### src/rtl/tqv_bus_pkg.sv
// Shared definitions for the TinyQV peripheral bus arbiter.
// Contents:
//   SZ_*          - 2-bit write/read strobe encodings (11 = inactive)
//   TIMEOUT_RDATA - read data returned when a read is aborted by the watchdog
//   state_t       - sequencer states
//   owner_onehot  - turns a 1-bit requester index into a one-hot port vector
package tqv_bus_pkg;

  localparam logic [1:0] SZ_BYTE = 2'b00;
  localparam logic [1:0] SZ_HALF = 2'b01;
  localparam logic [1:0] SZ_WORD = 2'b10;
  localparam logic [1:0] SZ_NONE = 2'b11;

  localparam logic [31:0] TIMEOUT_RDATA = 32'hFFFF_FFFF;

  typedef enum logic [1:0] {
    ST_IDLE,
    ST_WRITE,
    ST_READ,
    ST_RESP
  } state_t;

  function automatic logic [1:0] owner_onehot(input logic owner);
    return owner ? 2'b10 : 2'b01;
  endfunction

endpackage

### src/rtl/tqv_rr_arb2.sv
// Two-way round-robin picker, purely combinational.
// Ports:
//   valid      in  2  request valid per requester
//   last_grant in  1  index of the requester granted most recently
//   grant      out 2  one-hot winner (zero when nobody is valid)
// When both requesters are valid, the one that did not win last time wins.
module tqv_rr_arb2 (
  input  logic [1:0] valid,
  input  logic       last_grant,
  output logic [1:0] grant
);

  // NOTE: every signal assigned in always_comb gets a default first, so no
  // path through the block leaves it unassigned and no latch is inferred.
  always_comb begin
    grant = valid;
    if (valid == 2'b11) begin
      grant = last_grant ? 2'b01 : 2'b10;
    end
  end

endmodule

### src/rtl/tqv_periph_bus_arbiter.sv
// Shares the single TinyQV peripheral register bus between two requesters
// (port 0: SPI host bridge, port 1: on-chip config/table loader). One bus
// transaction is in flight at a time; grants rotate round-robin.
// Ports:
//   clk, rst                    clock, asynchronous active-high reset
//   req_valid/req_ready         per-requester request handshake (ready = one-cycle accept)
//   req_addr/wdata/write_n/read_n  packed per-requester request fields {port1, port0}
//   rsp_valid/rsp_rdata/rsp_err one-cycle completion pulse with read data / timeout flag
//   address/data_in             peripheral address and write data
//   data_write_n/data_read_n    peripheral strobes (11 = idle)
//   data_out/data_ready         peripheral read data and read-complete
module tqv_periph_bus_arbiter
  import tqv_bus_pkg::*;
#(
  parameter int TIMEOUT_CYCLES = 64,
  parameter int TIMEOUT_W      = 7
) (
  input  logic        clk,
  input  logic        rst,
  input  logic [1:0]  req_valid,
  output logic [1:0]  req_ready,
  input  logic [11:0] req_addr,
  input  logic [63:0] req_wdata,
  input  logic [3:0]  req_write_n,
  input  logic [3:0]  req_read_n,
  output logic [1:0]  rsp_valid,
  output logic [31:0] rsp_rdata,
  output logic        rsp_err,
  output logic [5:0]  address,
  output logic [31:0] data_in,
  output logic [1:0]  data_write_n,
  output logic [1:0]  data_read_n,
  input  logic [31:0] data_out,
  input  logic        data_ready
);

  localparam logic [TIMEOUT_W-1:0] CNT_LAST = TIMEOUT_W'(TIMEOUT_CYCLES - 1);

  state_t               state;
  logic                 owner;       // requester index of the transaction in flight
  logic                 last_grant;
  logic                 bad_req;     // captured request had an illegal strobe pair
  logic [TIMEOUT_W-1:0] wait_cnt;

  logic [1:0]  grant;
  logic        win;
  logic [5:0]  sel_addr;
  logic [31:0] sel_wdata;
  logic [1:0]  sel_wr;
  logic [1:0]  sel_rd;
  logic        sel_illegal;

  tqv_rr_arb2 u_arb (
    .valid      (req_valid),
    .last_grant (last_grant),
    .grant      (grant)
  );

  // Route the winning requester's fields; only meaningful while grant != 0.
  assign win         = grant[1];
  assign sel_addr    = win ? req_addr[11:6]     : req_addr[5:0];
  assign sel_wdata   = win ? req_wdata[63:32]   : req_wdata[31:0];
  assign sel_wr      = win ? req_write_n[3:2]   : req_write_n[1:0];
  assign sel_rd      = win ? req_read_n[3:2]    : req_read_n[1:0];
  // Exactly one of write/read must be active; both or neither is rejected.
  assign sel_illegal = (sel_wr != SZ_NONE) == (sel_rd != SZ_NONE);

  // Accept is combinational so the strobe lands on the cycle after it.
  assign req_ready = (state == ST_IDLE && !rst) ? grant : 2'b00;

  // NOTE: sequential state uses non-blocking assignments only, so every
  // register samples the pre-edge value of every other register.
  always_ff @(posedge clk or posedge rst) begin
    if (rst) begin
      state        <= ST_IDLE;
      owner        <= 1'b0;
      last_grant   <= 1'b1;
      bad_req      <= 1'b0;
      wait_cnt     <= '0;
      rsp_valid    <= 2'b00;
      rsp_rdata    <= '0;
      rsp_err      <= 1'b0;
      address      <= '0;
      data_in      <= '0;
      data_write_n <= SZ_NONE;
      data_read_n  <= SZ_NONE;
    end else begin
      rsp_valid <= 2'b00;
      unique case (state)
        ST_IDLE: begin
          if (grant != 2'b00) begin
            owner      <= win;
            last_grant <= win;
            wait_cnt   <= '0;
            bad_req    <= sel_illegal;
            if (sel_illegal) begin
              // Illegal requests reuse the write slot with the strobe left
              // idle, so their error response arrives with write timing.
              state <= ST_WRITE;
            end else if (sel_wr != SZ_NONE) begin
              address      <= sel_addr;
              data_in      <= sel_wdata;
              data_write_n <= sel_wr;
              state        <= ST_WRITE;
            end else begin
              address     <= sel_addr;
              data_in     <= sel_wdata;
              data_read_n <= sel_rd;
              state       <= ST_READ;
            end
          end
        end

        ST_WRITE: begin
          data_write_n <= SZ_NONE;
          rsp_valid    <= owner_onehot(owner);
          rsp_rdata    <= '0;
          rsp_err      <= bad_req;
          state        <= ST_RESP;
        end

        ST_READ: begin
          // Data takes priority over the watchdog when both hit together.
          if (data_ready) begin
            data_read_n <= SZ_NONE;
            rsp_valid   <= owner_onehot(owner);
            rsp_rdata   <= data_out;
            rsp_err     <= 1'b0;
            state       <= ST_RESP;
          end else if (wait_cnt == CNT_LAST) begin
            data_read_n <= SZ_NONE;
            rsp_valid   <= owner_onehot(owner);
            rsp_rdata   <= TIMEOUT_RDATA;
            rsp_err     <= 1'b1;
            state       <= ST_RESP;
          end else begin
            wait_cnt <= wait_cnt + 1'b1;
          end
        end

        ST_RESP: begin
          state <= ST_IDLE;
        end

        default: state <= ST_IDLE;
      endcase
    end
  end

endmodule

### config.mk
export PLATFORM = ihp-sg13g2
export DESIGN_NAME = tqv_periph_bus_arbiter
export DESIGN_NICKNAME = d
export VERILOG_FILES = /design/src/rtl/tqv_bus_pkg.sv /design/src/rtl/tqv_rr_arb2.sv /design/src/rtl/tqv_periph_bus_arbiter.sv
export SDC_FILE = /design/constraint.sdc
export NUM_CORES = 1
export LEC_CHECK = 0
export BUFFER_PORTS_ARGS = -buffer_cell sg13g2_buf_2
export CAP_MARGIN = 25
export CORE_UTILIZATION = 50
export CTS_BUF_LIST = sg13g2_buf_16
export CTS_CLUSTER_DIAMETER = 100
export CTS_CLUSTER_SIZE = 7
export DETAILED_ROUTE_END_ITERATION = 7
export GPL_TIMING_DRIVEN = 1
export PLACE_DENSITY = 0.92
export SLEW_MARGIN = 20
export SYNTH_ARGS = -nofsm -noshare
export SYNTH_HDL_FRONTEND = slang
export SYNTH_SLANG_ARGS = --single-unit
### constraint.sdc
create_clock -name clk -period 3.23 [get_ports clk]
set_input_delay 0.646 -clock clk [delete_from_list [all_inputs] [get_ports clk]]
set_output_delay 0.646 -clock clk [all_outputs]
set_load 0.01 [all_outputs]
==> qor.csv, run 1 <==
stage,metric,value,unit
drt,viasPerCell,6.08,
yosys,post_synth_instance_area,8260,um^2
setup_path,reg_to_reg_endpoint,data_in[4],
yosys,synth_nets,539,
setup_path,crit_required,2580,ps
timing,fmax,530,MHz
yosys,ys_types,33,
clocking,root_buffer,sg13g2_buf_16,
timing,finalCriticalPeriod,1890,ps
timing,unrepaired_setup_endpoints_after_global_routing,false,
finish,synthToLayoutAreaGrowth,30.7,%
clocking,cts-buffers-inserted,17,
setup_path,r2r_cells,7,
yosys,postSynthRegisterBits,89,
setup_path,crit_type,in -> out,
clocking,clock_sink_count,89,
timing,worst_slack,1340,ps
timing,final-hold-violation-count,0,
timing,finalCritPeriodShare,58.4,%
placement,dp_hpwl,16100,um
hold_path,min_delay_worst_endpoint,rsp_valid[0],
floorplanning,tapcell.inserted,0,
timing,slew_headroom,87.6,%
run_status,status,finished with violations,
hold_path,min_delay_path_depth,1,
run_status,violated_checks,fanout limit,
floorplanning,height_of_the_die,164,um
drt,wl,19800,um
drt,iter_0_drt_violations,257,
yosys,yosys_most_used_dff,sg13g2_dfrbpq_1,
global_route,grt_max_degree,17,
power_and_ir_drop,cellLeakagePower,418,nW
floorplanning,rows,33,
timing,fin_tns_setup,0,ps
power_and_ir_drop,peakVddDrop,4.94,mV
yosys,postSynthCellCount,418,
finish,final_net_count,773,
hold_path,min_from,owner,
setup_path,timing.critical_path.from_type,input port,
global_route,remaining_global_route_overflow,0,
clocking,clk_latency,210,ps
drt,vias,3992,
setup_path,setup.worst_path.end_class,output port,
clocking,clock_transition_at_the_register_clock_pins_on_the_worst_setup_and_hold_paths_after_cts,30,ps
timing,setup-violations-final,0,
run,drv_cap,0,
clocking,clockBufferDepth,2,
global_route,global_route_wire_length_before_repair,29300,um
hold_path,hp-class,reg -> reg,
setup_path,crit-reg2reg-launch,last_grant,
clocking,post_cts_hold_buffer_count,0,
setup_path,critical_path_arrival,1240,ps
clocking,cts_tree,done,
global_route,grt_pass1_vias,4061,
drt,average_routed_wire_per_standard_cell,30.2,um
yosys,synth_sequential_area_ratio,52.8,%
clocking,ctsResizeCount,0,
floorplanning,design.portCount,200,
timing,fin_worst_skew,5.65,ps
yosys,syn_avg_cell_area,19.8,um^2
placement,preCtsSetupSlack,1180,ps
setup_path,crit_path_max_fanout,6,
floorplanning,floorplan.initialDensity,51.7,%
yosys,netlist_top_cells_area,"sg13g2_dfrbpq_1 53%, sg13g2_mux2_1 15%, sg13g2_a21oi_1 4.2%",
finish,num_antenna_cells,0,
global_route,grt_util_all_layers,9.89,%
drt,drt-pass1-iter-count,4,
floorplanning,floorplan.die_area,26700,um^2
timing,worst_pin_slew,310,ps
floorplanning,die_width,164,um
power_and_ir_drop,p_per_area,454,nW/um^2
drt,antenna_left,0,
yosys,yosys.area.top_type,sg13g2_dfrbpq_1,
clocking,clock_tree.htree_level_count,4,
placement,io_buffer_count,199,
yosys,synth_top_area_share,52.8,%
global_route,antenna_found_initial,0,
finish,layout-drive-gt1-share,36.4,%
floorplanning,floorplan.core_area,16000,um^2
clocking,postCtsSetupBuffers,0,
drt,final_routed_drc_violation_total,0,
placement,gp_congestion,0.618,
yosys,post-synth-top-count-cell,sg13g2_dfrbpq_1,
setup_path,worst-r2r-setup-slack,1650,ps
timing,fanout_violations,1,
timing,timing.final.max_slew_violations,0,
yosys,ys_warn_count,1,
yosys,synth_common_cells,"89 x sg13g2_dfrbpq_1, 70 x sg13g2_mux2_1, 44 x sg13g2_nand2_1",
[routing by layer]
layer   up-vias  wire length, um  global-route usage (%)  part of all wire (%)
Metal2     1858            11200                    27.0                    56
Metal5        -               14                       0                 0.071
Metal3      115             7940                    13.8                    40
Metal4        4              693                   0.274                   3.5
Metal1     2015                -                       -                     -
[power by group]
group	total [mW]	switching [mW]	internal (mW)
clock	1.11	0.341	0.765
sequential	2.42	0.196	2.22
combinational	1.38	0.700	0.684
total	4.91	1.24	3.67
[worst max path at each step]
stage	from	to	slack (ps)
2_1_floorplan	rst	address[0]	840
3_3_place_gp	req_valid[0]	data_in[5]	1260
3_5_place_dp	req_valid[0]	data_in[4]	1180
4_1_cts	req_valid[0]	req_ready[0]	1360
5_1_grt	req_valid[0]	req_ready[0]	1290
6_report	req_valid[0]	req_ready[0]	1340
[worst max-delay path, cell delays in order]
cell             delay, ps
sg13g2_buf_2            70
sg13g2_nand2b_2        100
sg13g2_and2_1          120
sg13g2_nor4_1          160
sg13g2_buf_2           140
[through the flow]
stage / total power [mW] / util, % / instance area (um^2) / cells / hold WS (ps)
floorplan: 3.21 / - / 8260 / 418 / 240
global placement: 3.72 / 62.5 / 9990 / 633 / 278
detailed placement: 3.80 / 62.5 / 9990 / 633 / 280
CTS: 4.93 / 67.6 / 10800 / 657 / 275
global route: 5.12 / 67.6 / 10800 / 657 / 295
finish: 4.91 / 67.6 / 10800 / 657 / 276
[flip-flops by register name, summed over array words and instances, names as in the netlist, 2 cells and up]
signal / cells
data_in: 32
wait_cnt: 7
rsp_rdata: 32
data_write_n: 2
state: 2
address: 6
rsp_valid: 2
data_read_n: 2
[cell usage in the layout, fill, tap and decap left out, drive strengths merged]
| cell type | n |
|---|---|
| or4 | 1 |
| and4 | 1 |
| nand2b | 6 |
| nor3 | 31 |
| a221oi | 1 |
| xor2 | 1 |
| mux2 | 87 |
| nand4 | 1 |
| nand3 | 6 |
| buf | 263 |
| a22oi | 8 |
| xnor2 | 1 |
| nand2 | 45 |
| a21oi | 38 |
| nor2 | 10 |
| nor4 | 2 |
| a21o | 6 |
| or3 | 5 |
| o21ai | 21 |
| nor2b | 2 |
| and2 | 12 |
| or2 | 1 |
| inv | 19 |
| dfrbpq | 89 |
[area by class of cell]
| class | instances | area, um^2 |
|---|---|---|
| Fill cell | 723 | 5190 |
| Sequential cell | 89 | 4360 |
| Multi-Input combinational cell | 286 | 3420 |
| Timing Repair Buffer | 246 | 2150 |
| Clock buffer | 17 | 771 |
| Inverter | 12 | 68.9 |
| Clock inverter | 7 | 38.1 |
[kinds of logic after synthesis]
family | count (synthesis) | share of synthesized area (%)
AOI/OAI and AO/OA | 74 | 8.63
xor gates and xnor gates | 2 | 0.351
buffers and inverters | 43 | 5.86
DFF | 89 | 52.8
muxes | 87 | 19.5
and+or+nand+nor | 123 | 12.9
Note: power is estimated with default switching activity, not from simulation.
==> run 2: changes to the inputs <==
--- a/config.mk
+++ b/config.mk
@@ -7,13 +7,13 @@
 export LEC_CHECK = 0
 export BUFFER_PORTS_ARGS = -buffer_cell sg13g2_buf_2
 export CAP_MARGIN = 25
-export CORE_UTILIZATION = 50
+export CORE_UTILIZATION = 45
 export CTS_BUF_LIST = sg13g2_buf_16
 export CTS_CLUSTER_DIAMETER = 100
 export CTS_CLUSTER_SIZE = 7
 export DETAILED_ROUTE_END_ITERATION = 7
 export GPL_TIMING_DRIVEN = 1
-export PLACE_DENSITY = 0.92
+export PLACE_DENSITY = 0.88
 export SLEW_MARGIN = 20
 export SYNTH_ARGS = -nofsm -noshare
 export SYNTH_HDL_FRONTEND = slang
==> constraint.sdc (replaced) <==
create_clock -name clk -period 1.7 [get_ports clk]
set_input_delay 0.34 -clock clk [delete_from_list [all_inputs] [get_ports clk]]
set_output_delay 0.34 -clock clk [all_outputs]
set_load 0.01 [all_outputs]
==> run 2 against run 1 <==
  * The run still ends with fanout limit unresolved
  * Clock-buffer cell count stayed put
  * Clock power grew 89%
  * Register-to-register slack worse by 1300 ps
  * Critical path depth fell by 1
  * Clock skew fell by 1.5 ps
  * Combinational power is 90% higher
  * Non-clock buffer count increased by 11
  * Wire length fell by 2.2%
  * Critical path type is now reg -> out
==> qor.csv, run 2 (same netlist as run 1, synthesis figures left out) <==
stage,metric,value,unit,change
floorplanning,rows,35,,+6.1%
setup_path,crit_path_max_fanout,8,,+2
drt,wl,19400,um,-2.2%
floorplanning,height_of_the_die,170,um,+4.3%
setup_path,crit_type,reg -> out,,
floorplanning,design.portCount,200,,unchanged
setup_path,path_cells,nand2b_2 -> and2_1 -> nor4_1 -> buf_2,,
setup_path,critical_path_arrival,1060,ps,-180 ps
finish,finish.instance_area,10900,um^2,+1.0%
placement,io_buffer_count,199,,unchanged
global_route,grt_util_all_layers,8.89,%,-1.0 points
timing,setup-violations-final,0,,unchanged
finish,final_cell_mix,"206 x sg13g2_buf_2, 89 x sg13g2_dfrbpq_1, 70 x sg13g2_mux2_1",,
clocking,root_buffer,sg13g2_buf_16,,
timing,unrepaired_setup_endpoints_after_global_routing,false,,
drt,antenna_left,0,,unchanged
global_route,remaining_global_route_overflow,0,,unchanged
setup_path,critPathTopFamily,simple AND/OR/NAND/NOR gates,,
finish,largest_registers_ranked_by_flip_flop_count,"data_in (32), rsp_rdata (32), wait_cnt (7)",,
finish,fill_cell_instance_count_of_the_final_layout,879,,+22%
finish,share_of_the_core_filled_with_cells_in_the_final_layout,61.1,%,-6.4 points
finish,final_net_count,784,,+1.4%
setup_path,crit_required,1360,ps,-1220 ps
clocking,ctsResizeCount,0,,unchanged
floorplanning,floorplan.initialDensity,46.3,%,-5.4 points
drt,average_routed_wire_per_standard_cell,29.0,um,-3.9%
floorplanning,tapcell.inserted,0,,unchanged
timing,timing.final.max_slew_violations,0,,unchanged
clocking,post_cts_hold_buffer_count,0,,unchanged
run_status,status,finished with violations,,
power_and_ir_drop,cellLeakagePower,525,nW,+25%
global_route,global_route.peak_usage_layer,Metal2,,
timing,worst_slack,300,ps,-1040 ps
placement,preCtsSetupSlack,163,ps,-1010 ps
setup_path,slowest_delay,210,ps,+50 ps
drt,drt-pass1-iter-count,4,,unchanged
clocking,clockBufferDepth,2,,unchanged
setup_path,timing.critical_path.from_type,flop,,
timing,fin_tns_setup,0,ps,unchanged
placement,dpl_cell_area,10100,um^2,+1.1%
setup_path,setup.worst_path.end_class,output port,,
global_route,grt_max_degree,17,,unchanged
floorplanning,floorplan.die_area,29100,um^2,+8.7%
finish,num_antenna_cells,0,,unchanged
clocking,clock_tree.htree_level_count,4,,unchanged
floorplanning,floorplan.core_area,17800,um^2,+12%
floorplanning,die_width,170,um,+4.3%
hold_path,hp-class,reg -> reg,,
timing,slew_headroom,87.3,%,-0.32 points
clocking,postCtsSetupBuffers,0,,unchanged
drt,vias,3883,,-2.7%
run,drv_cap,0,,unchanged
clocking,cts-buffers-inserted,17,,unchanged
timing,finalCritPeriodShare,82.3,%,
setup_path,slowest_stage,sg13g2_and2_1,,
global_route,antenna_found_initial,0,,unchanged
setup_path,worst-path-buf-inv,1,,-1
drt,viasPerCell,5.81,,-4.3%
placement,dp_hpwl,16100,um,about the same
placement,gp_congestion,0.605,,-2.0%
power_and_ir_drop,p_per_area,853,nW/um^2,+88%
drt,final_routed_drc_violation_total,0,,unchanged
drt,iter_0_drt_violations,145,,-44%
timing,worst_pin_slew,318,ps,+8.08 ps
clocking,clk_latency,210,ps,about the same
global_route,metal2_usage,22.9,%,-4.1 points
clocking,cts_tree,done,,
finish,layout-drive-gt1-share,37.1,%,+0.75 points
timing,fanout_violations,1,,unchanged
finish,synthToLayoutAreaGrowth,32.1,%,
global_route,global_route_wire_length_before_repair,29000,um,-0.86%
timing,final-hold-violation-count,0,,unchanged
finish,final_common_cell,sg13g2_buf_2,,
power_and_ir_drop,peakVddDrop,10.1,mV,+100%
finish,post_layout_nonfiller_instances,668,,+1.7%
timing,fmax,714,MHz,
placement,placedCellCount,644,,+1.7%
timing,fin_worst_skew,4.14,ps,-1.51 ps
global_route,grt_pass1_vias,4123,,+1.5%
global_route,grtUsagemetal4,0.0629,%,-0.21 points
timing,finalCriticalPeriod,1400,ps,
global_route,metal3_track_utilization_from_global_routing,13.6,%,-0.23 points
clocking,clock_transition_at_the_register_clock_pins_on_the_worst_setup_and_hold_paths_after_cts,20,ps,about the same
run_status,violated_checks,fanout limit,,
clocking,clock_sink_count,89,,unchanged
[run 2: cell types whose count changed in the layout (fill, tap and decap cells not counted), sizes merged]
| cell | change |
|---|---|
| buf | +11 |
[run 2: worst paths after layout]
path	from	to	slack, ps	depth (start not counted)
max in group asynchronous	rst	data_in[8]	830	4
min reg2reg	owner	rsp_valid[0]	290	1
max	last_grant	req_ready[0]	300	4
max reg2reg	wait_cnt[0]	rsp_rdata[15]	340	6
min in group asynchronous	rst	bad_req	370	2
min	owner	rsp_valid[0]	290	1
[run 2: stage by stage]
step	total power, mW	hold WS (ps)
global placement	7.09	276
floorplan	6.08	240
global route	9.72	297
finish	9.31	291
detailed placement	7.23	287
CTS	9.36	293
[run 2: worst reg2reg max path, delay by kind of cell, from the launching register on]
kind                   cells  stage delay [ps]
buffers and inverters      2              310
and+or+nand+nor            2              330
AOI/OAI and AO/OA          2              350
DFF                        1              240
[run 2: cell type report]
| cell class | instances | area [um^2] | share of cell area, % |
|---|---|---|---|
| multi-input combinational | 286 | 3420 | 31.3 |
| clock inverter | 7 | 38.1 | 0.349 |
| timing repair buffer | 257 | 2260 | 20.7 |
| clock buffer | 17 | 771 | 7.07 |
| inverter | 12 | 70.8 | 0.648 |
| sequential | 89 | 4360 | 40.0 |
[run 2: power breakdown]
group	switching, mW	internal, mW
Sequential	0.377	4.22
Clock	0.642	1.45
Combinational	1.29	1.32
[run 2: metal layers]
metal / vias up / wire [um]
Metal3: 56 / 8510
Metal5: - / 0
Metal1: 2037 / -
Metal2: 1790 / 10600
Metal4: 0 / 241
==> run 3: changes to the inputs <==
==> constraint.sdc (replaced) <==
create_clock -name clk -period 1.2 [get_ports clk]
set_input_delay 0.24 -clock clk [delete_from_list [all_inputs] [get_ports clk]]
set_output_delay 0.24 -clock clk [all_outputs]
set_load 0.01 [all_outputs]
==> run 3 against run 2 <==
  * The flow still finishes with violations (fanout limit)
  * Critical path depth grew 2
  * Combinational power grew 53%
  * Setup slack got worse by 290 ps
  * Utilization grew 2.4 points
  * Non-clock buffer count rose by 25
  * First-iteration DRC count increased by 10%
  * Clock power rose by 42%
==> qor.csv, run 3 (same netlist as run 1, synthesis figures left out) <==
stage,metric,value,unit,change
clocking,cts_tree,done,,
floorplanning,die_width,170,um,unchanged
finish,final_cell_mix,"213 x sg13g2_buf_2, 86 x sg13g2_dfrbpq_1, 70 x sg13g2_mux2_1",,
power_and_ir_drop,swShare,25.0,%,+0.19 points
power_and_ir_drop,comb_power_share,29.6,%,+1.5 points
finish,final_common_cell,sg13g2_buf_2,,
placement,preCtsSetupSlack,-67.1,ps,-231 ps
floorplanning,rows,35,,unchanged
finish,layout-drive-gt1-share,40.1,%,+3.0 points
floorplanning,tapcell.inserted,0,,unchanged
timing,worst_pin_slew,225,ps,-92.7 ps
drt,viasPerCell,5.73,,-1.4%
global_route,grt_pass1_vias,4189,,+1.6%
drt,final_routed_drc_violation_total,0,,unchanged
finish,synthToLayoutAreaGrowth,37.4,%,
timing,finalCritPeriodShare,99.3,%,
placement,io_buffer_count,199,,unchanged
floorplanning,floorplan.initialDensity,46.3,%,unchanged
timing,slew_headroom,91.0,%,+3.7 points
power_and_ir_drop,peakVddDrop,15.3,mV,+51%
setup_path,setup.worst_path.end_class,flop,,
drt,drt-pass1-iter-count,4,,unchanged
placement,dp_hpwl,16300,um,+0.69%
run,drv_cap,0,,unchanged
power_and_ir_drop,netSwitchingPower,3.38,mW,+46%
drt,antenna_left,0,,unchanged
run_status,status,finished with violations,,
global_route,grt_util_all_layers,9.05,%,+0.16 points
drt,average_routed_wire_per_standard_cell,29.1,um,+0.41%
clocking,clk_latency,210,ps,about the same
floorplanning,height_of_the_die,170,um,unchanged
clocking,clock_transition_at_the_register_clock_pins_on_the_worst_setup_and_hold_paths_after_cts,30,ps,about the same
global_route,antenna_found_initial,0,,unchanged
power_and_ir_drop,fin_total_pwr,13.5,mW,+45%
run_status,violated_checks,fanout limit,,
finish,num_antenna_cells,0,,unchanged
clocking,post_cts_hold_buffer_count,0,,unchanged
timing,finalCriticalPeriod,1190,ps,
setup_path,timing.critical_path.from_type,flop,,
timing,hold-worst-slack,208,ps,-82.5 ps
power_and_ir_drop,p_int,10.1,mW,+45%
clocking,cts-buffers-inserted,17,,unchanged
timing,final-hold-violation-count,0,,unchanged
drt,vias,3971,,+2.3%
finish,largest_registers_ranked_by_flip_flop_count,"data_in (32), rsp_rdata (32), wait_cnt (7)",,
timing,fin_tns_setup,0,ps,unchanged
clocking,clock_sink_count,89,,unchanged
global_route,grt_max_degree,17,,unchanged
power_and_ir_drop,power_frac_clock,22.2,%,-0.3 points
global_route,remaining_global_route_overflow,0,,unchanged
power_and_ir_drop,cellLeakagePower,511,nW,-2.7%
floorplanning,design.portCount,200,,unchanged
setup_path,crit_required,1280,ps,-80 ps
timing,worst_slack,8.69,ps,-291 ps
setup_path,crit_path_max_fanout,8,,unchanged
setup_path,crit_type,reg -> reg,,
floorplanning,floorplan.die_area,29100,um^2,unchanged
timing,setup-violations-final,0,,unchanged
drt,routed_length_on_metal2,11500,um,+7.9%
placement,gp_congestion,0.569,,-6.1%
timing,fin_worst_skew,6.78,ps,+2.64 ps
setup_path,critical_path_arrival,1270,ps,+210 ps
drt,metal3RoutedLength,8320,um,-2.2%
drt,metal4_wirelength,402,um,+67%
clocking,root_buffer,sg13g2_buf_16,,
clocking,clockBufferDepth,2,,unchanged
floorplanning,floorplan.core_area,17800,um^2,unchanged
drt,wl,20200,um,+4.2%
power_and_ir_drop,p_per_area,1190,nW/um^2,+39%
power_and_ir_drop,pwr-share-seq,48.2,%,-1.2 points
clocking,clock_tree.htree_level_count,4,,unchanged
hold_path,hp-class,in -> reg,,
finish,final_net_count,809,,+3.2%
global_route,global_route_wire_length_before_repair,29600,um,+1.8%
drt,iter_0_drt_violations,160,,+10%
timing,fmax,839,MHz,
timing,fanout_violations,1,,unchanged
timing,timing.final.max_slew_violations,0,,unchanged
## run 3: through the flow
| stage | cells | instance area [um^2] | util (%) |
|---|---|---|---|
| after floorplan | 418 | 8270 | - |
| after global routing | 693 | 11300 | 63.6 |
| after global placement | 659 | 10400 | 58.3 |
| final | 693 | 11300 | 63.6 |
| after detailed placement | 660 | 10400 | 58.3 |
| after CTS | 684 | 11200 | 62.9 |
## run 3: power by group through the flow
| stage | combinational, mW | clock [mW] | sequential (mW) |
|---|---|---|---|
| 2_1_floorplan | 1.99 | 0 | 6.63 |
| 3_3_place_gp | 3.71 | 0 | 6.49 |
| 3_5_place_dp | 3.89 | 0 | 6.52 |
| 4_1_cts | 3.91 | 3.02 | 6.50 |
| 5_1_grt | 4.33 | 3.14 | 6.62 |
| 6_report | 4.00 | 2.99 | 6.51 |
## run 3: metal layers
layer   up-vias  GRT usage (%)  part of all wire, %
Metal1     2086              -                    -
Metal2     1813           24.2                   57
Metal3       72           13.0                   41
Metal4        0          0.204                  2.0
Metal5        -              0                    0
## run 3: timing repair
action                     in CTS  in global routing
pin swaps                       0                  4
setup buffers                   0                  9
setup endpoints to repair       4                 44
resized for setup               4                 16
## run 3: final timing paths
| check | startpoint | to | cells after the start | slack (ps) |
|---|---|---|---|---|
| max in group asynchronous | rst | data_in[23] | 4 | 490 |
| worst max-delay path | wait_cnt[2] | rsp_rdata[20] | 6 | 9 |
| worst min-delay path | data_out[23] | rsp_rdata[23] | 3 | 210 |
| worst min register to register | rsp_rdata[24] | rsp_rdata[24] | 2 | 300 |
| min in group asynchronous | rst | bad_req | 2 | 300 |
| worst max register to register | wait_cnt[2] | rsp_rdata[20] | 6 | 9 |
## run 3: critical path, cell delays in order (launching register included)
cell and delay, ps:
sg13g2_dfrbpq_2 200, sg13g2_nand3_1 120, sg13g2_or4_1 270, sg13g2_a21o_1 170
sg13g2_buf_4 110, sg13g2_buf_4 100, sg13g2_a21oi_1 90
## run 3: final cells by class
class / count / area [um^2]
clock buffer: 17 / 771
clock inverter: 7 / 38.1
fill: 838 / 6500
inverter: 12 / 74.4
multi-input combinational: 286 / 3450
sequential: 89 / 4370
timing repair buffer: 282 / 2650
